The PDK used here is IHP SG13G2 with a modified .lib file: the timing, capacitance and power values were changed, while the .lef, .gds and wire RC files are unchanged. All results below are for the modified .lib, and differ from what the original PDK gives.

===== src/rtl/mem_access_unit.sv =====
// mem_access_unit: memory-side datapath stage behind the multi-cycle control unit.
// Holds MAR, MDR and a read buffer (RDBUF). Runs req/ready transactions to external
// word memory, and raises busy while one is outstanding so the control unit holds.
//
// Ports:
//   clk, rst_n            clock, asynchronous active-low reset
//   bus_in                internal bus value, source for MAR/MDR loads
//   mar_wr, mdr_wr        register load strobes (IDLE only)
//   mdr_src               MDR load source: 0 = bus_in, 1 = RDBUF
//   mem_rd, mem_wr        start a read / write at MAR
//   mdr_oe, mem_oe        drive MDR / RDBUF onto bus_out
//   err_clr               clear sticky error flags
//   bus_out, bus_oe       data toward internal bus and its valid
//   busy                  transaction outstanding
//   rd_valid              one-cycle pulse after RDBUF is updated by a completed read
//   err, err_code         sticky flags: [0] misaligned, [1] timeout, [2] protocol
//   mem_req, mem_we       external request and direction
//   mem_addr, mem_wdata   MAR / MDR toward memory
//   mem_ready, mem_rdata  memory handshake and read data
module mem_access_unit #(
  parameter int unsigned DW      = 32,
  parameter int unsigned TIMEOUT = 15
) (
  input  logic          clk,
  input  logic          rst_n,
  input  logic [DW-1:0] bus_in,
  input  logic          mar_wr,
  input  logic          mdr_wr,
  input  logic          mdr_src,
  input  logic          mem_rd,
  input  logic          mem_wr,
  input  logic          mdr_oe,
  input  logic          mem_oe,
  input  logic          err_clr,
  output logic [DW-1:0] bus_out,
  output logic          bus_oe,
  output logic          busy,
  output logic          rd_valid,
  output logic          err,
  output logic [2:0]    err_code,
  output logic          mem_req,
  output logic          mem_we,
  output logic [DW-1:0] mem_addr,
  output logic [DW-1:0] mem_wdata,
  input  logic          mem_ready,
  input  logic [DW-1:0] mem_rdata
);

  localparam int unsigned CW = $clog2(TIMEOUT + 1);

  typedef enum logic [0:0] {StIdle, StReq} state_e;

  state_e        state_q;
  logic [DW-1:0] mar_q, mdr_q, rdbuf_q;
  logic [CW-1:0] cnt_q;
  logic [2:0]    err_q;
  logic          we_q;
  logic          rd_valid_q;

  logic          in_idle, in_req;
  logic [DW-1:0] mar_nx;
  logic          cmd_go, cmd_conflict, misaligned, timeout_hit;
  logic [2:0]    err_set;

  assign in_idle = (state_q == StIdle);
  assign in_req  = (state_q == StReq);

  // Alignment is judged on the MAR value the access will actually use.
  assign mar_nx       = mar_wr ? bus_in : mar_q;
  assign cmd_go       = mem_rd ^ mem_wr;
  assign cmd_conflict = mem_rd & mem_wr;
  assign misaligned   = |mar_nx[1:0];
  // Last permitted wait cycle: the counter reaches TIMEOUT on this edge.
  assign timeout_hit  = in_req & ~mem_ready & (cnt_q == CW'(TIMEOUT - 1));

  assign err_set[0] = in_idle & cmd_go & misaligned;
  assign err_set[1] = timeout_hit;
  assign err_set[2] = (in_idle & cmd_conflict)
                    | (in_req & (mar_wr | mdr_wr | mem_rd | mem_wr))
                    | (mdr_oe & mem_oe);

  always_ff @(posedge clk or negedge rst_n) begin
    if (!rst_n) begin
      state_q    <= StIdle;
      mar_q      <= '0;
      mdr_q      <= '0;
      rdbuf_q    <= '0;
      cnt_q      <= '0;
      err_q      <= '0;
      we_q       <= 1'b0;
      rd_valid_q <= 1'b0;
    end else begin
      rd_valid_q <= 1'b0;
      // A flag raised in the same cycle as err_clr survives the clear.
      err_q      <= (err_clr ? 3'b000 : err_q) | err_set;
      unique case (state_q)
        StIdle: begin
          if (mar_wr) mar_q <= bus_in;
          if (mdr_wr) mdr_q <= mdr_src ? rdbuf_q : bus_in;
          if (cmd_go && !misaligned) begin
            state_q <= StReq;
            we_q    <= mem_wr;
            cnt_q   <= '0;
          end
        end
        StReq: begin
          if (mem_ready) begin
            if (!we_q) begin
              rdbuf_q    <= mem_rdata;
              rd_valid_q <= 1'b1;
            end
            state_q <= StIdle;
          end else if (timeout_hit) begin
            if (!we_q) rdbuf_q <= '1;
            cnt_q   <= cnt_q + CW'(1);
            state_q <= StIdle;
          end else begin
            cnt_q <= cnt_q + CW'(1);
          end
        end
        default: state_q <= StIdle;
      endcase
    end
  end

  assign busy      = in_req;
  assign mem_req   = in_req;
  assign mem_we    = we_q;
  assign mem_addr  = mar_q;
  assign mem_wdata = mdr_q;
  assign rd_valid  = rd_valid_q;
  assign err_code  = err_q;
  assign err       = |err_q;

  // MDR has priority when both output enables are raised.
  assign bus_oe  = mdr_oe | mem_oe;
  assign bus_out = mdr_oe ? mdr_q : (mem_oe ? rdbuf_q : '0);

endmodule


===== config.mk =====
export PLATFORM = ihp-sg13g2
export DESIGN_NAME = mem_access_unit
export DESIGN_NICKNAME = d
export VERILOG_FILES = /design/src/rtl/mem_access_unit.sv
export SDC_FILE = /design/constraint.sdc
export NUM_CORES = 1
export LEC_CHECK = 0
export BUFFER_PORTS_ARGS = -buffer_cell sg13g2_buf_4
export CAP_MARGIN = 20
export CORE_UTILIZATION = 52
export DETAILED_ROUTE_END_ITERATION = 6
export GPL_ROUTABILITY_DRIVEN = 1
export LIB_FILES = /design/modified/sg13g2_stdcell_typ_1p20V_25C.lib
export PLACE_DENSITY = 0.82
export SLEW_MARGIN = 15
export SYNTH_ARGS = -nofsm -noshare
export SYNTH_HDL_FRONTEND = slang
export SYNTH_SLANG_ARGS = --single-unit

===== constraint.sdc =====
create_clock -name clk -period 1.65 [get_ports clk]
set_input_delay 0.165 -clock clk [delete_from_list [all_inputs] [get_ports clk]]
set_output_delay 0.165 -clock clk [all_outputs]
set_load 0.01 [all_outputs]

===== ihp-sg13g2_excerpts/config.mk =====
# Some lines of ihp-sg13g2/config.mk
# A value set with ?= is a default, which the design's own settings replace.
export DONT_USE_CELLS += \
sg13g2_lgcp_1 \
sg13g2_sighold \
sg13g2_slgcp_1 \
sg13g2_dfrbp_2
export CORE_MARGIN ?= 17.5
export PLACE_DENSITY ?= 0.65
export MIN_ROUTING_LAYER    ?= Metal2
export MAX_ROUTING_LAYER    ?= Metal5

===== ihp-sg13g2_excerpts/tech.lef =====
# Some lines of ihp-sg13g2/lef/sg13g2_tech.lef
LAYER Metal1
  TYPE ROUTING ;
  DIRECTION HORIZONTAL ;
  PITCH 0.42 ;
  WIDTH 0.16 ;
END Metal1
LAYER Metal2
  TYPE ROUTING ;
  DIRECTION VERTICAL ;
  PITCH 0.48 ;
  WIDTH 0.20 ;
END Metal2
LAYER Metal3
  TYPE ROUTING ;
  DIRECTION HORIZONTAL ;
  PITCH 0.42 ;
  WIDTH 0.20 ;
END Metal3
LAYER Metal4
  TYPE ROUTING ;
  DIRECTION VERTICAL ;
  PITCH 0.48 ;
  WIDTH 0.20 ;
END Metal4
LAYER Metal5
  TYPE ROUTING ;
  DIRECTION HORIZONTAL ;
  PITCH 0.42 ;
  WIDTH 0.20 ;
END Metal5
# Some lines of ihp-sg13g2/lef/sg13g2_stdcell.lef
SITE CoreSite
  CLASS CORE ;
  SIZE 0.48 BY 3.78 ;
END CoreSite

===== ihp-sg13g2_excerpts/setRC.tcl =====
# Some lines of ihp-sg13g2/setRC.tcl
# kohm/um and pF/um, for estimates until the routed wires are extracted.
set_layer_rc -layer Metal2 -resistance 2.53519E-03 -capacitance 1.69121E-04
set_layer_rc -layer Metal3 -resistance 1.54329E-03 -capacitance 1.82832E-04
set_layer_rc -layer Metal4 -resistance 6.31424E-04 -capacitance 1.66454E-04
set_layer_rc -layer Metal5 -resistance 6.84051E-04 -capacitance 8.57431E-05
set_wire_rc -signal -resistance 2.07259E-03 -capacitance 1.73072E-04
set_wire_rc -clock -resistance 2.48603E-03 -capacitance 1.44812E-04

===== ihp-sg13g2_excerpts/modified/cells.lib =====
/* modified .lib (not the original values) */
/* Excerpt of the modified library that the flow read. Cells: for some kinds of gate, the type with
   the most instances after synthesis of run 1. It also covers part of the worst setup path after
   synthesis of run 1. Some of that path's arcs have their delay table, with only the index points
   near the path's slews and loads. Of an arc's conditions, only those that set its delay on the
   path are kept. The other tables are samples, cut to their first index points. Everything else is
   left out. */
/* /design/modified/sg13g2_stdcell_typ_1p20V_25C.lib (modified) */
library (sg13g2_stdcell_typ_1p20V_25C) {
  delay_model : table_lookup;
  capacitive_load_unit (1,pf);
  leakage_power_unit : "1pW";
  time_unit : "1ns";
  voltage_unit : "1V";
  input_threshold_pct_fall : 50;
  input_threshold_pct_rise : 50;
  nom_voltage : 1.2;
  output_threshold_pct_fall : 50;
  output_threshold_pct_rise : 50;
  slew_lower_threshold_pct_fall : 20;
  slew_lower_threshold_pct_rise : 20;
  slew_upper_threshold_pct_fall : 80;
  slew_upper_threshold_pct_rise : 80;
  power_lut_template (POWER_7x7ds1) {
    variable_1 : input_transition_time;
    variable_2 : total_output_net_capacitance;
  }
  lu_table_template (TIMING_DELAY_7x7ds1) {
    variable_1 : input_net_transition;
    variable_2 : total_output_net_capacitance;
  }
  power_lut_template (passive_POWER_7x1ds1) {
    variable_1 : input_transition_time;
  }
  cell (sg13g2_a21o_1) {
    area : 12.7008;
    pin (X) {
      direction : "output";
      function : "((A1*A2)+B1)";
      timing () {
        related_pin : "B1";
        timing_sense : positive_unate;
        timing_type : combinational;
        when : "(A1 * !A2)";
        cell_rise (TIMING_DELAY_7x7ds1) {
          index_1 ("0.0186, 0.0966");
          index_2 ("0.001, 0.0234, 0.039");
          values ( \
            "0.102614, 0.231213, 0.315161", \
            "0.16868, 0.300306, 0.384516" \
          );
        }
      }
    }
    pin (A1) {
      direction : "input";
      capacitance : 0.00239147;
      rise_capacitance : 0.00238478;
      fall_capacitance : 0.00239817;
    }
    pin (A2) {
      direction : "input";
      capacitance : 0.00247046;
      rise_capacitance : 0.00250922;
      fall_capacitance : 0.00243169;
    }
    pin (B1) {
      direction : "input";
      capacitance : 0.00231583;
      rise_capacitance : 0.00237244;
      fall_capacitance : 0.00225923;
    }
  }
  cell (sg13g2_a22oi_1) {
    area : 10.8486;
    cell_leakage_power : 105.537;
    pin (Y) {
      direction : "output";
      function : "!((A1*A2)+(B1*B2))";
      internal_power () {
        related_pin : "B2";
        rise_power (POWER_7x7ds1) {
          index_1 ("0.0186, 0.0966, 0.174");
          index_2 ("0.001, 0.0234, 0.039");
          values ( \
            "0.00329585, 0.00360707, 0.00359205", \
            "0.00295858, 0.00331908, 0.00339603", \
            "0.00302533, 0.00329436, 0.00328349" \
          );
        }
      }
    }
    pin (A1) {
      direction : "input";
      capacitance : 0.00273118;
      rise_capacitance : 0.0027109;
      fall_capacitance : 0.00275145;
    }
    pin (A2) {
      direction : "input";
      capacitance : 0.00272421;
      rise_capacitance : 0.00276941;
      fall_capacitance : 0.00267901;
    }
    pin (B1) {
      direction : "input";
      capacitance : 0.00267333;
      rise_capacitance : 0.00279404;
      fall_capacitance : 0.00255262;
    }
    pin (B2) {
      direction : "input";
      capacitance : 0.00265354;
      rise_capacitance : 0.00270934;
      fall_capacitance : 0.00259776;
    }
  }
  cell (sg13g2_and2_1) {
    area : 9.072;
    cell_leakage_power : 161.004;
    pin (X) {
      direction : "output";
      function : "(A*B)";
      timing () {
        related_pin : "A";
        timing_sense : positive_unate;
        timing_type : combinational;
        cell_rise (TIMING_DELAY_7x7ds1) {
          index_1 ("0.0186, 0.0966");
          index_2 ("0.001, 0.0234");
          values ( \
            "0.0775681, 0.158046", \
            "0.11523, 0.196847" \
          );
        }
      }
    }
    pin (A) {
      direction : "input";
      capacitance : 0.00320363;
      rise_capacitance : 0.00320591;
      fall_capacitance : 0.00320133;
    }
    pin (B) {
      direction : "input";
      capacitance : 0.00319551;
      rise_capacitance : 0.00326277;
      fall_capacitance : 0.00312825;
    }
  }
  cell (sg13g2_buf_2) {
    area : 9.072;
    cell_leakage_power : 139.79;
    pin (X) {
      direction : "output";
      function : "A";
    }
    pin (A) {
      direction : "input";
      capacitance : 0.00222637;
      rise_capacitance : 0.00226355;
      fall_capacitance : 0.00218919;
    }
  }
  cell (sg13g2_buf_8) {
    area : 23.5872;
    pin (X) {
      direction : "output";
      function : "A";
      timing () {
        related_pin : "A";
        timing_sense : positive_unate;
        timing_type : combinational;
        cell_rise (TIMING_DELAY_7x7ds1) {
          index_1 ("0.0186, 0.0966, 0.174");
          index_2 ("0.001, 0.1872");
          values ( \
            "0.0670445, 0.154453", \
            "0.112414, 0.201234", \
            "0.141931, 0.233107" \
          );
        }
      }
    }
    pin (A) {
      direction : "input";
      capacitance : 0.00728091;
      rise_capacitance : 0.00740252;
      fall_capacitance : 0.00715931;
    }
  }
  cell (sg13g2_dfrbpq_1) {
    area : 48.9888;
    cell_leakage_power : 627.935;
    pin (Q) {
      direction : "output";
      function : "IQ";
      timing () {
        related_pin : "CLK";
        timing_sense : non_unate;
        timing_type : rising_edge;
        cell_fall (TIMING_DELAY_7x7ds1) {
          index_1 ("0.0186, 0.0966");
          index_2 ("0.001, 0.0234");
          values ( \
            "0.174342, 0.236303", \
            "0.21684, 0.278944" \
          );
        }
      }
    }
    pin (CLK) {
      direction : "input";
      capacitance : 0.00340671;
      rise_capacitance : 0.0036523;
      fall_capacitance : 0.00312018;
      internal_power () {
        rise_power (passive_POWER_7x1ds1) {
          index_1 ("0.0186, 0.0966");
          values ( \
            "0.020547, 0.0198285" \
          );
        }
      }
    }
    pin (D) {
      direction : "input";
      capacitance : 0.00174613;
      rise_capacitance : 0.00173372;
      fall_capacitance : 0.00175856;
    }
    pin (RESET_B) {
      direction : "input";
      capacitance : 0.00625659;
      rise_capacitance : 0.00626881;
      fall_capacitance : 0.00624641;
    }
    ff (IQ,IQN) {
      clear : "RESET_B'";
      clocked_on : "CLK";
      next_state : "D";
    }
  }
  cell (sg13g2_inv_1) {
    area : 5.4432;
    cell_leakage_power : 48.5125;
    pin (Y) {
      direction : "output";
      function : "!(A)";
      timing () {
        related_pin : "A";
        timing_sense : negative_unate;
        timing_type : combinational;
        cell_rise (TIMING_DELAY_7x7ds1) {
          index_1 ("0.0186, 0.0966");
          index_2 ("0.001, 0.0234, 0.039");
          values ( \
            "0.0226212, 0.0933866, 0.140951", \
            "0.0438167, 0.140117, 0.189576" \
          );
        }
      }
    }
    pin (A) {
      direction : "input";
      capacitance : 0.00255203;
      rise_capacitance : 0.00259809;
      fall_capacitance : 0.00250598;
    }
  }
  cell (sg13g2_mux2_1) {
    area : 18.144;
    cell_leakage_power : 253.729;
    pin (X) {
      direction : "output";
      function : "(!S*A0)+(S*A1)";
      timing () {
        related_pin : "S";
        timing_sense : negative_unate;
        timing_type : combinational;
        when : "(A0 * !A1)";
        cell_fall (TIMING_DELAY_7x7ds1) {
          index_1 ("0.0186, 0.0966");
          index_2 ("0.001, 0.0234");
          values ( \
            "0.243948, 0.360244", \
            "0.302706, 0.418875" \
          );
        }
      }
      internal_power () {
        related_pin : "S";
        rise_power (POWER_7x7ds1) {
          index_1 ("0.0186, 0.0966, 0.174");
          index_2 ("0.001, 0.0234");
          values ( \
            "0.011709, 0.0122", \
            "0.0115912, 0.0120573", \
            "0.011551, 0.0119257" \
          );
        }
      }
    }
    pin (A0) {
      direction : "input";
      capacitance : 0.00233566;
      rise_capacitance : 0.00237133;
      fall_capacitance : 0.00229999;
    }
    pin (A1) {
      direction : "input";
      capacitance : 0.00242307;
      rise_capacitance : 0.0024586;
      fall_capacitance : 0.00238755;
    }
    pin (S) {
      direction : "input";
      capacitance : 0.00424226;
      rise_capacitance : 0.00428114;
      fall_capacitance : 0.00420339;
    }
  }
  cell (sg13g2_nand2_1) {
    area : 7.2576;
    cell_leakage_power : 95.8698;
    pin (Y) {
      direction : "output";
      function : "!(A*B)";
      timing () {
        related_pin : "A";
        timing_sense : negative_unate;
        timing_type : combinational;
        cell_rise (TIMING_DELAY_7x7ds1) {
          index_1 ("0.0186, 0.0966");
          index_2 ("0.001, 0.0234");
          values ( \
            "0.0256713, 0.0981521", \
            "0.0493873, 0.14635" \
          );
        }
      }
    }
    pin (A) {
      direction : "input";
      capacitance : 0.00279935;
      rise_capacitance : 0.00283981;
      fall_capacitance : 0.00275889;
    }
    pin (B) {
      direction : "input";
      capacitance : 0.00288878;
      rise_capacitance : 0.00300315;
      fall_capacitance : 0.00277439;
    }
  }
  cell (sg13g2_nor2b_1) {
    area : 9.072;
    cell_leakage_power : 113.324;
    pin (Y) {
      direction : "output";
      function : "!(A+!B_N)";
    }
    pin (A) {
      direction : "input";
      capacitance : 0.00263113;
      rise_capacitance : 0.00269764;
      fall_capacitance : 0.00256462;
    }
    pin (B_N) {
      direction : "input";
      capacitance : 0.00203934;
      rise_capacitance : 0.00206652;
      fall_capacitance : 0.00201217;
    }
  }
  cell (sg13g2_nor3_1) {
    area : 9.072;
    pin (Y) {
      direction : "output";
      function : "!(A+B+C)";
      timing () {
        related_pin : "A";
        timing_sense : negative_unate;
        timing_type : combinational;
        cell_rise (TIMING_DELAY_7x7ds1) {
          index_1 ("0.0186, 0.0966");
          index_2 ("0.001, 0.0234, 0.039");
          values ( \
            "0.0936553, 0.336234, 0.502813", \
            "0.124855, 0.36964, 0.536741" \
          );
        }
      }
    }
    pin (A) {
      direction : "input";
      capacitance : 0.00270988;
      rise_capacitance : 0.00267312;
      fall_capacitance : 0.00274664;
    }
    pin (B) {
      direction : "input";
      capacitance : 0.00272003;
      rise_capacitance : 0.00271139;
      fall_capacitance : 0.00272869;
    }
    pin (C) {
      direction : "input";
      capacitance : 0.00260888;
      rise_capacitance : 0.00267856;
      fall_capacitance : 0.00253921;
    }
  }
  cell (sg13g2_o21ai_1) {
    area : 9.072;
    cell_leakage_power : 149.435;
    pin (Y) {
      direction : "output";
      function : "!((A1+A2)*B1)";
      timing () {
        related_pin : "A1";
        timing_sense : negative_unate;
        timing_type : combinational;
        cell_rise (TIMING_DELAY_7x7ds1) {
          index_1 ("0.0186, 0.0966");
          index_2 ("0.001, 0.0234");
          values ( \
            "0.0782046, 0.261644", \
            "0.111558, 0.299557" \
          );
        }
      }
    }
    pin (A1) {
      direction : "input";
      capacitance : 0.0034727;
      rise_capacitance : 0.00356811;
      fall_capacitance : 0.00337729;
    }
    pin (A2) {
      direction : "input";
      capacitance : 0.00344082;
      rise_capacitance : 0.00363337;
      fall_capacitance : 0.00324827;
    }
    pin (B1) {
      direction : "input";
      capacitance : 0.00330592;
      rise_capacitance : 0.00339861;
      fall_capacitance : 0.00321323;
    }
  }
  cell (sg13g2_or2_1) {
    area : 9.072;
    cell_leakage_power : 93.0649;
    pin (X) {
      direction : "output";
      function : "(A+B)";
      timing () {
        related_pin : "A";
        timing_sense : positive_unate;
        timing_type : combinational;
        cell_rise (TIMING_DELAY_7x7ds1) {
          index_1 ("0.0186, 0.0966");
          index_2 ("0.001, 0.0234");
          values ( \
            "0.0755314, 0.163937", \
            "0.125331, 0.214438" \
          );
        }
      }
    }
    pin (A) {
      direction : "input";
      capacitance : 0.00271563;
      rise_capacitance : 0.00270523;
      fall_capacitance : 0.00272601;
    }
    pin (B) {
      direction : "input";
      capacitance : 0.00252683;
      rise_capacitance : 0.00258386;
      fall_capacitance : 0.0024698;
    }
  }
  cell (sg13g2_xnor2_1) {
    area : 14.5152;
    cell_leakage_power : 144.128;
    pin (Y) {
      direction : "output";
      function : "!(A^B)";
      timing () {
        related_pin : "A";
        timing_sense : non_unate;
        timing_type : combinational;
        cell_rise (TIMING_DELAY_7x7ds1) {
          index_1 ("0.0186, 0.0966, 0.174");
          index_2 ("0.001, 0.0234, 0.039");
          values ( \
            "0.0587478, 0.201328, 0.298455", \
            "0.0884928, 0.23607, 0.333589", \
            "0.106971, 0.266076, 0.364438" \
          );
        }
      }
    }
    pin (A) {
      direction : "input";
      capacitance : 0.00550935;
      rise_capacitance : 0.00554188;
      fall_capacitance : 0.00547683;
    }
    pin (B) {
      direction : "input";
      capacitance : 0.00498654;
      rise_capacitance : 0.00500742;
      fall_capacitance : 0.00496567;
    }
  }
}

# results with the modified .lib
* Word-level counts from Yosys, hierarchy flattened
Index checks and enable logic that the tools add are counted.
** Storage, ports and cells
- Input port bits :: 75
- Register bits :: 106
** Operators by class
- Add/sub/neg operators :: 1
- Reduce and logical (&&, ||, !) cells :: 10
- Bitwise operators :: 19
- Multiplexer cells :: 19
- Equality and inequality tests :: 3
** Operator list (number)
- 32-bit two-way mux :: 7
- 1-bit AND :: 8
- 4-bit two-way mux :: 2
- 4-bit one-hot mux with 2 select lines :: 1
- 2-bit AND reduction :: 4
- 1-bit two-way mux :: 6
- 1-bit bitwise OR :: 6
- 4-bit by 1-bit adder with 4-bit output (second input constant) :: 1
- 4-bit equality test (second input constant) :: 1
- 3-bit two-way mux :: 1
- 1-bit NOT :: 3
- 3-bit bitwise OR :: 1
- 3-bit AND reduction :: 1
- 3-bit OR reduction :: 1
- 2-bit two-way mux :: 1
- 2-bit by 1-bit inequality test with 1-bit output (second input constant) :: 1
- 2-bit inequality test (second input constant) :: 1
- 1-bit one-hot mux with 2 select lines :: 1
- 2-bit nonzero test :: 1
- 2-bit OR reduction :: 1
- 1-bit logical AND :: 1
- 1-bit logical NOT :: 1
- 1-bit bitwise XOR :: 1

* Longest topological paths before layout
Gate-level depths: netlist of run 1.
- Word-level depth :: 7
- Gate-level depth with buffers :: 6
- Gate-level depth less buffers :: 4

* Least setup slack after synthesis of run 1
No wires, ideal clock.
- Path kind :: register -> register
- Start :: register mar_q[0] (netlist: mem_addr[0])
- End :: register we_q (netlist: mem_we)
- Arrival :: 1.006 ns
- Period minus slack after synthesis :: 1.155 ns
- Required time :: 1.502 ns
- Setup time :: 0.148 ns
- Path slack :: 0.495 ns
- Cell stages (with the launch flop) :: 6
- Cells stage by stage :: dfrbpq_1 nor3_1 a21o_1 and2_1 buf_8 mux2_1
** On the way
- Cells in the longest elaborated chain, start to end :: 5
** Ends and longest elaborated chain
- start, declared :: line 54 : logic [DW-1:0] mar_q, mdr_q, rdbuf_q;
- start signal, assigned :: line 98 : if (mar_wr) mar_q <= bus_in;
- 2-bit two-way mux
- 2-bit OR reduction :: line 72 : assign misaligned = |mar_nx[1:0];
- 1-bit logical NOT :: line 100 : if (cmd_go && !misaligned) begin
- 1-bit logical AND :: line 100
- 2-bit AND reduction (no source line)
- end signal, assigned :: line 102 : we_q <= mem_wr;
- end, declared :: line 57 : logic we_q;
No other way between the ends.
A chain may end at the register's enable or synchronous reset.

* Worst setup path in the final report of run 1
- Start :: register cnt_q[1]
- End :: register rdbuf_q[12]
** On the way
- Cells in the longest elaborated chain, start to end :: 4
** Ends and longest elaborated chain
- start, declared :: line 55 : logic [CW-1:0] cnt_q;
- start signal, assigned :: line 115 : cnt_q <= cnt_q + CW'(1);
- start signal, assigned :: line 118 : cnt_q <= cnt_q + CW'(1);
- 4-bit equality test :: line 74 : assign timeout_hit = in_req & ~mem_ready & (cnt_q == CW'(TIMEOUT - 1));
- 1-bit AND :: line 74
- 2-bit nonzero test (no source line)
- 3-bit AND reduction (no source line)
- end signal, assigned :: line 109 : rdbuf_q <= mem_rdata;
- end, declared :: line 54
No other way between the ends.

* Use of the excerpt's cells after synthesis of run 1
** Instances and area
- dfrbpq_1 :: number 106, area 5192.8 um2
- inv_1 :: number 98, area 533.4 um2
- a22oi_1 :: number 65, area 705.2 um2
- nor2b_1 :: number 35, area 317.5 um2
- mux2_1 :: number 33, area 598.8 um2
- buf_2 :: number 19, area 172.4 um2
- o21ai_1 :: number 10, area 90.7 um2
- nand2_1 :: number 7, area 50.8 um2
- nor3_1 :: number 4, area 36.3 um2
- buf_8 :: number 3, area 70.8 um2
- and2_1 :: number 3, area 27.2 um2
- a21o_1 :: number 2, area 25.4 um2
- or2_1 :: number 2, area 18.1 um2
- xnor2_1 :: number 1, area 14.5 um2
- other types (12) :: number 128, area 1253.8 um2
- all cells :: number 516, area 9107.6 um2

* Slew, load and delay along the worst setup path after synthesis of run 1
No wires, ideal clock.
** Start of the path
- Path kind :: register -> register
- Launch clock arrival :: 0.0000 ns
** Arc by arc
- dfrbpq_1 :: pins CLK->Q, edges rise->fall, input slew 0.0000 ns, fanout 3, load 0.0151 pF, cell delay 0.2033 ns, output arrival 0.2033 ns
- nor3_1 :: pins A->Y, edges fall->rise, input slew 0.0622 ns, fanout 1, load 0.0024 pF, cell delay 0.1260 ns, output arrival 0.3293 ns
- a21o_1 :: pins B1->X, edges rise->rise, input slew 0.0931 ns, fanout 2, load 0.0059 pF, cell delay 0.1945 ns, output arrival 0.5238 ns
- and2_1 :: pins A->X, edges rise->rise, input slew 0.0772 ns, fanout 1, load 0.0074 pF, cell delay 0.1291 ns, output arrival 0.6529 ns
- buf_8 :: pins A->X, edges rise->rise, input slew 0.0526 ns, fanout 6, load 0.0213 pF, cell delay 0.0964 ns, output arrival 0.7493 ns
- mux2_1 :: pins S->X, edges rise->fall, input slew 0.0308 ns, fanout 1, load 0.0018 pF, cell delay 0.2571 ns, output arrival 1.0064 ns
** At the end point
- Arrival :: 1.0064 ns
- Required time :: 1.5017 ns
- Path slack :: 0.4952 ns

# results with the modified .lib
==> results, run 1 <==
- The flow ran to the end, but the final reports show violations.
- The final reports fail on max-fanout violations.
- The max-slew violation count came to 0.
- Along the worst hold path, the cell count comes to 3.
- The total track usage is 10.67%.
- At the later pin of the worst-skew pair, clock insertion delay measures 390 ps.
- The final critical delay including setup and external delays is 1468 ps.
- The overall routed net length is about 22 mm.
- In this run the number of H-tree levels came out at 4.
- Of the cells placed in the final design, the portion with a size suffix greater than 1 is 28.10%.
- For this run, the detailed router's first-pass iteration total came to 4.
- Summed over all cells, the static leakage comes to around 380 nW.
- The number of antenna violations at the first check in global routing was 0.
- After technology mapping, the gate count stands at 516.
- The category of the most critical setup path is reg -> reg.
- The violation count after the first detailed-routing iteration is 293.
- After synthesis the netlist holds a flip-flop and latch count of 106.
- After detailed routing, the wire length on Metal2 is roughly 13 mm.
- In the synthesized netlist the dominant register cell turns out to be sg13g2_dfrbpq_1.
- The diode insertion count for antenna repair is 0.
- The pin count of the biggest net entering global routing is 17.
- The power consumption is between 10 and 15 mW.
- The worst hold path belongs to the class in -> reg.
- The worst reg2reg path depth is 6.
- The final route contains 4551 vias.
- The kind of launch point of the worst setup path is a flip-flop.
- The number of buffers added on ports is 179.
- At the end of the flow, the number of nets in the layout was roughly 800.
- Setup repair after global routing left no endpoint under its margin.
- The die is 167.4 um tall.
- The largest single stage delay on the critical path is ~250 ps.
- The number of tap instances is 0.
- The share of the Yosys chip area taken by registers is 57.02%.
- Walking the worst path, the cells encountered are nor2b_2 > and3_1 > o21ai_1 > buf_2 > buf_1 > a22oi_1.
- The headroom to the max-slew limit is 85.57%.
- The clock arrives with 4.429 ps of skew.
- Based on the critical path, the design can be clocked at up to about 680 MHz.
- The total CTS buffers is 17.
- Using the TritonRoute via totals, the vias-per-cell ratio works out to 6.060.
- In the final timing run, aggregate negative setup slack is 0 ps.
- The final standard cell utilization of the core is 71.86%.
- The number of global-route vias before repair came to 4621.
- Data on the critical path arrives at its endpoint at 1680 ps.
- The number of sinks on the clock net is between 100 and 150.
- The synthesized netlist net count is 591.
- The required time at the endpoint of the critical path is 1860 ps.
- The combined area of all synthesized cells is 9110 um2.
- For this run, design rule violations remaining after detail routing come to 0.
- The first global-routing pass estimated 33.61 mm of wire.
- For this design the top-level I/O count stands at 180.
- At the end of routability-driven placement, the weighted congestion stood at 0.5300.
- The number of hold violations in the final report is 0.
- The worst-case IR drop observed on VDD is around 13 mV.
- Power spread over the standard cell area amounts to around 1000 nW/um2.
- The die covers 28010 um2.
- The share of synthesized area spent on multiplexers is 6.574%.
- TritonCTS built the clock tree.
- CTS placed an instance of sg13g2_buf_4 at the clock tree root.
- The simple-gate share of the synthesized area is 8.905%.
- Summing the areas of all xor and xnor instances in the mapped netlist gives less than 1% of the synthesized area.
- The slew at the pin with the worst max-slew slack is 361.8 ps.
- Across the run, the number of max-cap violations was 0.
- No sink is reached through more buffers than the 2 on the longest clock path.
- From synthesis to final layout, the design area changed by 33.82%.
- Dividing the detail-routed wire length by the instance count gives 29.41 um.
- After clock tree synthesis, the clock-pin slew on the worst setup and hold paths is approximately 50 ps.
- The standard cell with the maximum stage delay on the critical path is sg13g2_dfrbpq_1.
- Setup violations remaining at the end of the flow were counted as 0.
- The final worst-path cycle share is 88.98%.
- In this run the standard cell core region covers 16960 um2.
- The count of different cell masters after synthesis is 26.
- The half-perimeter wire length after detailed placement is 17.62 mm.
- The filler cells instantiated in the layout total 742.
- In this run the core area contains 34 standard-cell rows.
- The kind of capture point of the worst setup path is a flip-flop.
- The floorplan step set the die width to 167.4 um.
- The largest driver fanout on the critical path is 8.
- The starting density of the core is between 50 and 60%.
- The count of nets left with antenna violations once routing finished came out at 0.
- The max-fanout violation count is 1.
- The synthesized netlist devotes 15.49% of its cell area to compound gates.
- The total overflow left after global routing is 0.
- For this run, the number of Yosys warnings is 1.
- The combinational family with the most area after synthesis is compound AO/OA/AOI/OAI gates.
- The wire length on Metal3 is 8.739 mm.
- The routed design uses 770 um of Metal4 wire.
- The mean post-synth cell area is 17.66 um2.
layout make-up:
class / instances / area [um2] / area share, %
clock buffer: 23 / 479.0 / 3.929
inverter: 99 / 540.7 / 4.435
multi-input combinational: 272 / 2838 / 23.28
sequential: 106 / 5193 / 42.60
timing repair buffer: 251 / 3141 / 25.76
cell usage after synthesis (all sizes together) (3+ instances only):
cell type | n | area share, %
o21ai | 10 | 1.0
buf | 39 | 5.9
nor2b | 37 | 3.8
a22oi | 65 | 7.7
nand2b | 3 | 0.30
a21oi | 65 | 6.5
dfrbpq | 106 | 57
nor2 | 35 | 2.8
nor3 | 4 | 0.40
nand2 | 7 | 0.56
and2 | 3 | 0.30
mux2 | 33 | 6.6
inv | 99 | 5.9
per-layer routing:
layer | vias up | track usage, % | part of all wire, %
Metal5 | - | 0 | 0.045
Metal4 | 2 | 0.6014 | 3.5
Metal3 | 122 | 14.39 | 40
Metal2 | 2172 | 29.60 | 57
Metal1 | 2255 | - | -
what timing repair did:
item                                    4_1_cts  5_1_grt
hold buffers                                  0        1
setup buffers                                 0        3
endpoints found under the hold margin         0        1
gates resized for setup                       0        0
endpoints found under the setup margin        0        5
cell families (layout without fill, tap and decap cells):
kind of cell              after synthesis  count (layout)
and+or+nand+nor                        96              96
buffers and inverters                 138             373
muxes                                  33              33
AOI/OAI and AO/OA                     142             142
xor gates and xnor gates                1               1
DFF                                   106             106
state kept, by name, summed over array words and instances (netlist names):
name and flops:
mem_we 1, rd_valid 1, rdbuf_q 32, mem_addr 32, busy 1, err_code 3
mem_wdata 32, cnt_q 4
report_power, final:
group | internal [mW] | switching (mW)
combinational | 1.14 | 0.822
clock | 0.882 | 0.674
sequential | 8.26 | 0.391
total | 10.3 | 1.89
final timing paths:
| kind | endpoint | slack [ps] | start |
|---|---|---|---|
| worst max-delay path | rdbuf_q[12] | 180 | cnt_q[1] |
| worst min-delay path | rdbuf_q[8] | 20 | mem_rdata[8] |
| worst max register to register | rdbuf_q[12] | 180 | cnt_q[1] |
| worst min register to register | rdbuf_q[8] | 390 | rdbuf_q[8] |
| max in group asynchronous | mem_wdata[3] | 960 | rst_n |
| min in group asynchronous | cnt_q[2] | 220 | rst_n |
metrics by stage:
step	instances	hold WS, ps	area (um2)	setup slack (ps)
6_report	751	18.89	12190	181.8
5_1_grt	751	2.034	12190	58.59
4_1_cts	747	7.414	12150	88.94
3_5_place_dp	724	354.9	11670	174.6
3_3_place_gp	724	355.9	11670	232.7
2_1_floorplan	516	274.6	9110	495.2
layout by cell type, fill, tap and decap left out:
cell type / instances
sg13g2_a21o_1: 2
sg13g2_a21oi_1: 65
sg13g2_a22oi_1: 65
sg13g2_and2_1: 3
sg13g2_and3_1: 1
sg13g2_buf_1: 65
sg13g2_buf_2: 6
sg13g2_buf_4: 186
sg13g2_buf_8: 16
sg13g2_dfrbpq_1: 106
sg13g2_dlygate4sd3_1: 1
sg13g2_inv_1: 98
sg13g2_inv_2: 1
sg13g2_mux2_1: 33
sg13g2_nand2_1: 7
sg13g2_nand2b_1: 3
sg13g2_nand3_1: 2
sg13g2_nor2_1: 35
sg13g2_nor2b_1: 35
sg13g2_nor2b_2: 2
sg13g2_nor3_1: 4
sg13g2_nor4_1: 1
sg13g2_o21ai_1: 10
sg13g2_or2_1: 2
sg13g2_or3_1: 1
sg13g2_xnor2_1: 1
critical path, delay by kind of cell (launching register included):
family                 cells  cell delay, ps
AO/OA/AOI/OAI              2             370
buffers and inverters      2             310
flip-flops                 1             250
AND/OR/NAND/NOR            2             360
(Power assumes the default switching activity.)
==> inputs of run 2 (changes only) <==
- ABC_AREA: unset -> 1
- CORE_UTILIZATION: 52 -> 53
- GPL_ROUTABILITY_DRIVEN: 1 -> 0
- PLACE_DENSITY: 0.82 -> 0.83
# results with the modified .lib
==> run 2 against run 1 <==
The flow still finishes with violations (max-fanout violations); die area grew 3.7%; final cell count grew 24%; first-iteration DRC count grew 17%; wire length grew 8.8%; area after synthesis grew 6.7%; flip-flop and latch count is the same; utilization grew 2.6 points; non-clock buffer count grew 39; critical path depth grew 1; synthesized cell count grew 29%; sequential share of layout area shrank 3.5 points; final area grew 9.1%; largest power group unchanged.
==> results, run 2 <==
- STA puts the critical path data required time at about 1900 ps.
- The detailed router placed 5434 vias in this run.
- Grouping stages by cell kind, the critical path spends the most delay in buffers and inverters.
- Across all hold checks on the routed design, the worst slack comes to between 10 and 15 ps.
- The die area is roughly 29000 um2.
- Dividing the detail-routed wire length by the instance count gives 25.82 um.
- Dividing total power by cell area gives a power density of 982.7 nW/um2.
- The standard cell with the maximum stage delay on the critical path is sg13g2_dfrbpq_1.
- The repair_antennas step left the layout with diodes totalling 0.
- Of all cell types, the one taking the most synthesized area is sg13g2_dfrbpq_1.
- The net count of the finished layout is 1002.
- Synthesis instantiated 19 different standard cells from the library.
- The max-slew violation count is 0.
- The width of the chip is around 170 um.
- The share of power burned in combinational logic is 19.4%.
- The combined area of all synthesized cells is approximately 10000 um2.
- The total CTS buffers is 17.
- Summed over all nets, the switching power comes to 2.180 mW.
- In the final timing run, aggregate negative setup slack is 0 ps.
- For this design the top-level I/O count stands at 180.
- The first global-routing pass estimated 36.64 mm of wire.
- The clock insertion delay at the later pin of the skew report is roughly 390 ps.
- In the routed layout, each cell is associated on average with a via count of 5.837.
- Synthesis inferred 106 register bits.
- When the netlist entered floorplanning its net count stood at around 740.
- The max-fanout violation count is 1.
- Summed over all layers, the routed wires come to ~24 mm.
- The count of cells in the finished layout, fillers not included, comes to 931.
- The signal on the critical path passes through inv_2 > nor2_1 > nand2_1 > buf_1 > buf_1 > nand3_1 > nand2_1.
- The path length in cells of the critical path is 7.
- The final critical delay including setup and external delays is about 1400 ps.
- The final reports fail on max-fanout violations.
- The row count is 35.
- Summed over all nets, the half-perimeter wirelength after detailed placement is 19.49 mm.
- The residual antenna-violating net count after detailed routing is 0.
- IR analysis of the VDD net gives a maximum drop of 21.08 mV.
- The worst reg2reg path depth is 7.
- Port buffering added between 150 and 200 buffers.
- The flow inserted 0 tap cells.
- The first detailed-routing pass ran for 4 iterations.
- The worst setup path is launched from a flip-flop.
- In the post-synthesis netlist, the cell with the most instances is sg13g2_nand2_1.
- Based on the critical path, the design can be clocked at up to 693.9 MHz.
- The depth of the CTS H-tree is 4.
- The worst-case setup margin in the final layout is about 210 ps.
- The final worst-path cycle share is 87.34%.
- The flow ran to the end, but the final reports show violations.
- TritonCTS built the clock tree.
- The worst endpoint data arrival time is 1710 ps.
- Counting instances in the post-synthesis netlist gives the leading cell types as sg13g2_nand2_1, sg13g2_o21ai_1, sg13g2_dfrbpq_1.
- The total track usage is 11.16%.
- The final count of negative-setup-slack endpoints is 0.
- The number of warnings reported in the yosys synthesis log is 1.
- The portion of the post-synthesis area used by sequential elements is a little over half.
- The number of sinks on the clock net is around 110.
- Entering global routing, the biggest net connects 17 pins.
- The top cell types in the final layout, fill and taps aside, are sg13g2_buf_4, sg13g2_nand2_1, sg13g2_o21ai_1.
- The clock passes through at most 2 buffers.
- The number of instances in the synthesized netlist is about 670.
- Measured along the y axis, the die boundary spans 170.4 um.
- The number of antenna violations at the first check in global routing came to 0.
- The layout filler cell count is 795.
- The critical path contains buffers and inverters numbering 3 combined.
- Leaving out fill and tap cells, the most frequent cell in the layout is sg13g2_buf_4.
- The synthesized design devotes to its leading area cell type 53.45% of total area.
- The slew at the pin with the worst max-slew slack is 371.1 ps.
- The analysis attributes to cell leakage a power of 377.8 nW.
- The min-delay analysis places its worst path in the category in -> reg.
- For this block, the initial DRC count from the detailed router was 342.
- Global routing finished with a remaining overflow of 0.
- Net switching is between 10% and 20% of the power.
- The worst setup path is captured at a flip-flop.
- The wire length on Metal3 is between 9 and 10 mm.
- The category of the most critical setup path is reg -> reg.
- The number of global-route vias before repair is 5354.
- The most used flip-flop cell after synthesis is sg13g2_dfrbpq_1.
- Summing all non-filler instances in the final layout gives an area of 13300 um2.
- Sorting the synthesized cells by area gives the leading types as sg13g2_dfrbpq_1, sg13g2_nand2_1, sg13g2_o21ai_1.
- The cell at the root of the clock tree is sg13g2_buf_4.
- The clock network burns 11.8% of the power.
- The mean post-synth cell area is 14.55 um2.
- The core footprint is around 18000 um2.
- Clock-pin slew was measured on the worst setup and hold paths at around 50 ps.
- The total of max-cap violations is 0.
- The number of hold violations in the final report is 0.
- Setup repair after global routing left no endpoint under its margin.
- The pre-CTS setup slack is 246.7 ps.
- The placed standard-cell area is 12560 um2.
- The internal portion of the total power is approximately 11 mW.
- For this block, wires on Metal2 add up to 13.04 mm.
- The largest driver fanout on the critical path is 8.
- After detailed placement, the design holds a cell count of 892.
- The relative area change from synthesis to final layout is 36.84%.
- The starting density of the core is 54.45%.
- Cells fill roughly 75% of the core in the end.
- The share of total power dissipated in sequential elements is 68.8%.
- The sum of Metal4 wire segment lengths after detailed routing is between 1 and 1.5 mm.
- The fraction of final layout cells sized beyond drive strength 1 is 22.56%.
- The worst hold path was traced through 3 stages.
- The power consumption is around 13 mW.
- The post-route clock skew is just under 7 ps.
- The DRC violations left is 0.
- Measured against its own limit, the worst slew margin works out to 85.20%.
- The delay of the slowest critical-path stage is 300 ps.
[run 2: changes by cell type in the layout (fill, tap and decap cells not counted), moves of 35 or more]
cell,previous run,this run
sg13g2_a21oi_1,65,0
sg13g2_nand2b_1,3,38
sg13g2_nand2_1,7,180
sg13g2_a22oi_1,65,0
sg13g2_nand3_1,2,70
sg13g2_o21ai_1,10,134
[run 2: cells by family after synthesis]
kind of cell / share of synthesized area, %
AOI/OAI and AO/OA: 12.51
buffers and inverters: 8.777
and+or+nand+nor: 25.27
DFF: 53.45
[run 2: worst paths after layout]
check,startpoint,to,slack (ps)
worst min-delay path,bus_in[27],mem_addr[27],10
worst max-delay path,busy,rdbuf_q[15],210
max in group asynchronous,rst_n,mem_wdata[5],920
min in group asynchronous,rst_n,mem_addr[25],190
worst min register to register,mem_addr[18],mem_addr[18],340
worst max register to register,busy,rdbuf_q[15],210
[run 2: tightest hold or removal path, delay by kind of cell]
kind	cells	cell delay [ps]
AOI/OAI and AO/OA	1	80
buffers and inverters	2	130
[run 2: per-layer routing]
| layer | vias to the layer above | track usage [%] | share of wire, % |
|---|---|---|---|
| Metal5 | - | 0 | 0 |
| Metal1 | 2746 | - | - |
| Metal2 | 2518 | 29.31 | 54 |
| Metal4 | 0 | 0.5975 | 4.9 |
| Metal3 | 170 | 16.24 | 41 |
[run 2: power groups by stage]
stage               clock, mW  sequential [mW]  combinational, mW
floorplan                   0             9.02               1.21
global placement            0             9.04               2.43
detailed placement          0             9.06               2.51
CTS                      1.57             8.98               2.54
global route             1.66             9.06               2.75
finish                   1.54             8.99               2.53
[run 2: layout make-up]
type | instances | area (um2) | area share, %
Clock buffer | 23 | 479.0 | 3.603
Inverter | 73 | 399.2 | 3.002
Multi-Input combinational cell | 439 | 3671 | 27.61
Sequential cell | 106 | 5193 | 39.06
Timing Repair Buffer | 290 | 3554 | 26.73
[run 2: timing repair]
action / in CTS / in global routing
resized for setup: 0 / 0
setup buffers: 0 / 0
hold endpoints to repair: 10 / 7
hold buffers: 9 / 7
==> inputs of run 3 (changes only) <==
- GPL_TIMING_DRIVEN: unset -> 0
- PLACE_DENSITY: 0.83 -> unset
- PLACE_DENSITY_LB_ADDON: unset -> 0.3
# results with the modified .lib
==> run 3 against run 2 <==
The run still ends with max-fanout violations unresolved; largest power group unchanged; clock power about the same; largest cell class unchanged; clock skew down 2.0 ps; final area grew 2.4%; final cell count is 2.4% higher; critical path type unchanged.
==> results, run 3 (same netlist as run 2, synthesis figures left out) <==
- The slack of the worst reg-to-reg path is 150 ps.
- The residual antenna-violating net count after detailed routing is 0.
- Based on the critical path, the design can be clocked at up to 667.8 MHz.
- The length of routed wiring on Metal2 is around 13 mm.
- During I/O placement, the number of pins put on the boundary was 180.
- The depth of the CTS H-tree is 4.
- Setup violations remaining at the end of the flow were counted as 0.
- The final worst-path cycle share is 90.75%.
- After filler insertion, the fill cell instance count of the layout stands at 763.
- After floorplanning, the core was sized to cover approximately 18000 um2.
- The first global-routing pass estimated 39.15 mm of wire.
- The flow ran to the end, but the final reports show violations.
- STA classifies the critical path endpoint as a flip-flop.
- The kind of launch point of the worst setup path is a flip-flop.
- The startpoint of the worst hold path is bus_in[8].
- The total congestion overflow after global routing is 0.
- The row count is 35.
- The number of sinks on the clock net is between 100 and 150.
- The relative area change from synthesis to final layout is 40.09%.
- The number of cells on the worst reg-to-reg path is 7.
- The detailed router placed 5648 vias in this run.
- Counting I/O delays and the setup requirement, the final critical path takes 1497 ps.
- The wire length per cell is ~27 um.
- Sequential cells account for 68.3% of the total power.
- The die covers 29030 um2.
- The top cell types in the final layout, fill and taps aside, are sg13g2_buf_4, sg13g2_nand2_1, sg13g2_o21ai_1.
- The largest voltage drop on the vdd net is between 10 and 15 mV.
- The cell count of the worst hold path is 3.
- Measured along the x axis, the die boundary spans 170.4 um.
- The library cell used most frequently in the layout, excluding fill and tap cells, is sg13g2_buf_4.
- Dividing total power by cell area gives a power density of 966.3 nW/um2.
- The wire-length estimate of the detail-placed layout is ~21 mm.
- The number of buffers on the longest clock path is 2.
- For this run, design rule violations remaining after detail routing come to 0.
- Of all nets on the critical path, the largest fanout is 8.
- The sum of Metal4 wire segment lengths after detailed routing is 1.458 mm.
- The number of global-route vias before repair is 5654.
- At the pin with the least slew margin, the transition time is 349.3 ps.
- For this configuration, the core starts out at a cell density of between 50% and 60%.
- Combinational logic burns 20.0% of the power.
- The max-slew violation count was 0.
- Wire segments on Metal3 add up to around 11 mm in the final route.
- Clock-pin slew was measured on the worst setup and hold paths at 50 ps.
- Including well taps, the total number of placed cells is 906.
- The chip height is around 170 um.
- The first detailed-routing pass took 5 iterations.
- Summed over all cells, the static leakage comes to 368.5 nW.
- The share of total power dissipated in the clock network is 11.7%.
- The internal power is roughly 11 mW.
- The cell sitting at the root of the clock tree is a sg13g2_buf_4.
- TritonCTS built the clock tree.
- The pre-CTS setup slack is -75.58 ps.
- The pin count of the biggest net entering global routing is 17.
- In the final layout, the share of cells above drive strength 1 is between 20% and 30%.
- The post-layout net count is 1024.
- Counting the buffers created by CTS gives 17.
- The proportion of total power due to net switching is 16.78%.
- The overall routed net length is 25.62 mm.
- Across the routed clock network, the largest skew measured is around 4.8 ps.
- Across the run, the number of max-cap violations was 0.
- The worst-case setup margin in the final layout is approximately 150 ps.
- At the later pin of the worst-skew pair, clock insertion delay measures 390 ps.
- Summed over all nets, the switching power comes to 2.207 mW.
- Excluding fillers, the count of instances in the completed layout stands at 953.
- The power consumption is about 13 mW.
- The number of hold violations in the final report is 0.
- The path with the worst hold slack has its endpoint at mem_addr[8].
- In this run the cell area measured after placement is between 10000 and 15000 um2.
- The max-fanout violation count is 1.
- The checks that failed: max-fanout violations.
- In the routed layout, each cell is associated on average with a via count of 5.927.
- The worst register-to-register path ends at mem_wdata[28].
- The number of setup buffers added after CTS is 0.
- Setup repair after global routing left no endpoint under its margin.
- The required time at the endpoint of the critical path is 1890 ps.
- The category of the most critical setup path is reg -> reg.
- STA puts the critical path data arrival time at 1740 ps.
- The finished cells cover between 10000 and 15000 um2.
- Input and output buffers added on the ports amount to ~180.
- The source of the worst register-to-register timing path is busy.
- The min-delay analysis places its worst path in the category in -> reg.
- The diode insertion count for antenna repair is 0.
- The worst pin sits at a relative slew slack of 86.07%.
- The number of antenna violations at the first check in global routing is 0.
- The detailed router finished its first iteration with 366 violations.
- The total track usage is 11.91%.
- The design received a total of 0 well taps at floorplan.
==> run 3: cell types whose count changed in the layout (fill, tap and decap cells not counted) <==
cell,previous run,this run
sg13g2_buf_1,92,89
sg13g2_buf_2,3,17
sg13g2_buf_4,186,185
sg13g2_buf_8,16,20
sg13g2_dlygate4sd3_1,16,24
==> run 3: worst max path at each step <==
stage | from | to | slack (ps) | cells after the start
after global routing | busy | mem_wdata[28] | 20 | 7
final | busy | mem_wdata[28] | 150 | 7
after floorplan | busy | rdbuf_q[10] | 550 | 9
after global placement | rst_n | mem_wdata[17] | 210 | 1
after CTS | mdr_oe | bus_out[22] | 20 | 9
after detailed placement | rst_n | mem_addr[20] | -80 | 5
==> run 3: through the flow <==
step / TNS, ps / utilization, % / hold WS [ps]
after CTS: 0 / 75.53 / 3.081
after global placement: 0 / 68.76 / 323.3
after global routing: 0 / 76.28 / 4.124
final: 0 / 76.28 / 24.13
after detailed placement: -602.9 / 71.29 / 327.8
after floorplan: 0 / - / 262.5
==> run 3: critical path, stage by stage (launching register included) <==
cell	delay, ps
sg13g2_dfrbpq_1	230
sg13g2_buf_8	110
sg13g2_nor2b_1	70
sg13g2_buf_2	110
sg13g2_buf_1	220
sg13g2_buf_1	210
sg13g2_buf_1	270
sg13g2_o21ai_1	130
==> run 3: routing by layer <==
metal   up-vias  track usage [%]  share of wire (%)
Metal1     2791                -                  -
Metal2     2614            30.97                 52
Metal3      243            17.98                 42
Metal4        0          0.09434                5.7
Metal5        -                0                  0
==> run 3: power by group through the flow <==
stage,logic [mW],registers (mW),clock network (mW)
after floorplan,1.21,9.02,0
after CTS,2.62,8.96,1.56
after global placement,2.45,9.02,0
final,2.64,8.98,1.54
after global routing,2.86,9.04,1.66
after detailed placement,2.58,9.05,0
==> run 3: repair_timing <==
action	4_1_cts	5_1_grt
hold endpoints to repair	18	7
gates resized for setup	0	11
hold buffers	17	7
setup endpoints to repair	0	49
==> run 3: final cells by class <==
type / count / area [um2] / share of cell area, %
inverters: 73 / 399.2 / 2.933
multi-input cells: 439 / 3671 / 26.97
repair buffers: 262 / 3417 / 25.10
clock buffers: 23 / 479.0 / 3.519
flip-flops and latches: 106 / 5193 / 38.15
plain buffers: 50 / 453.6 / 3.332
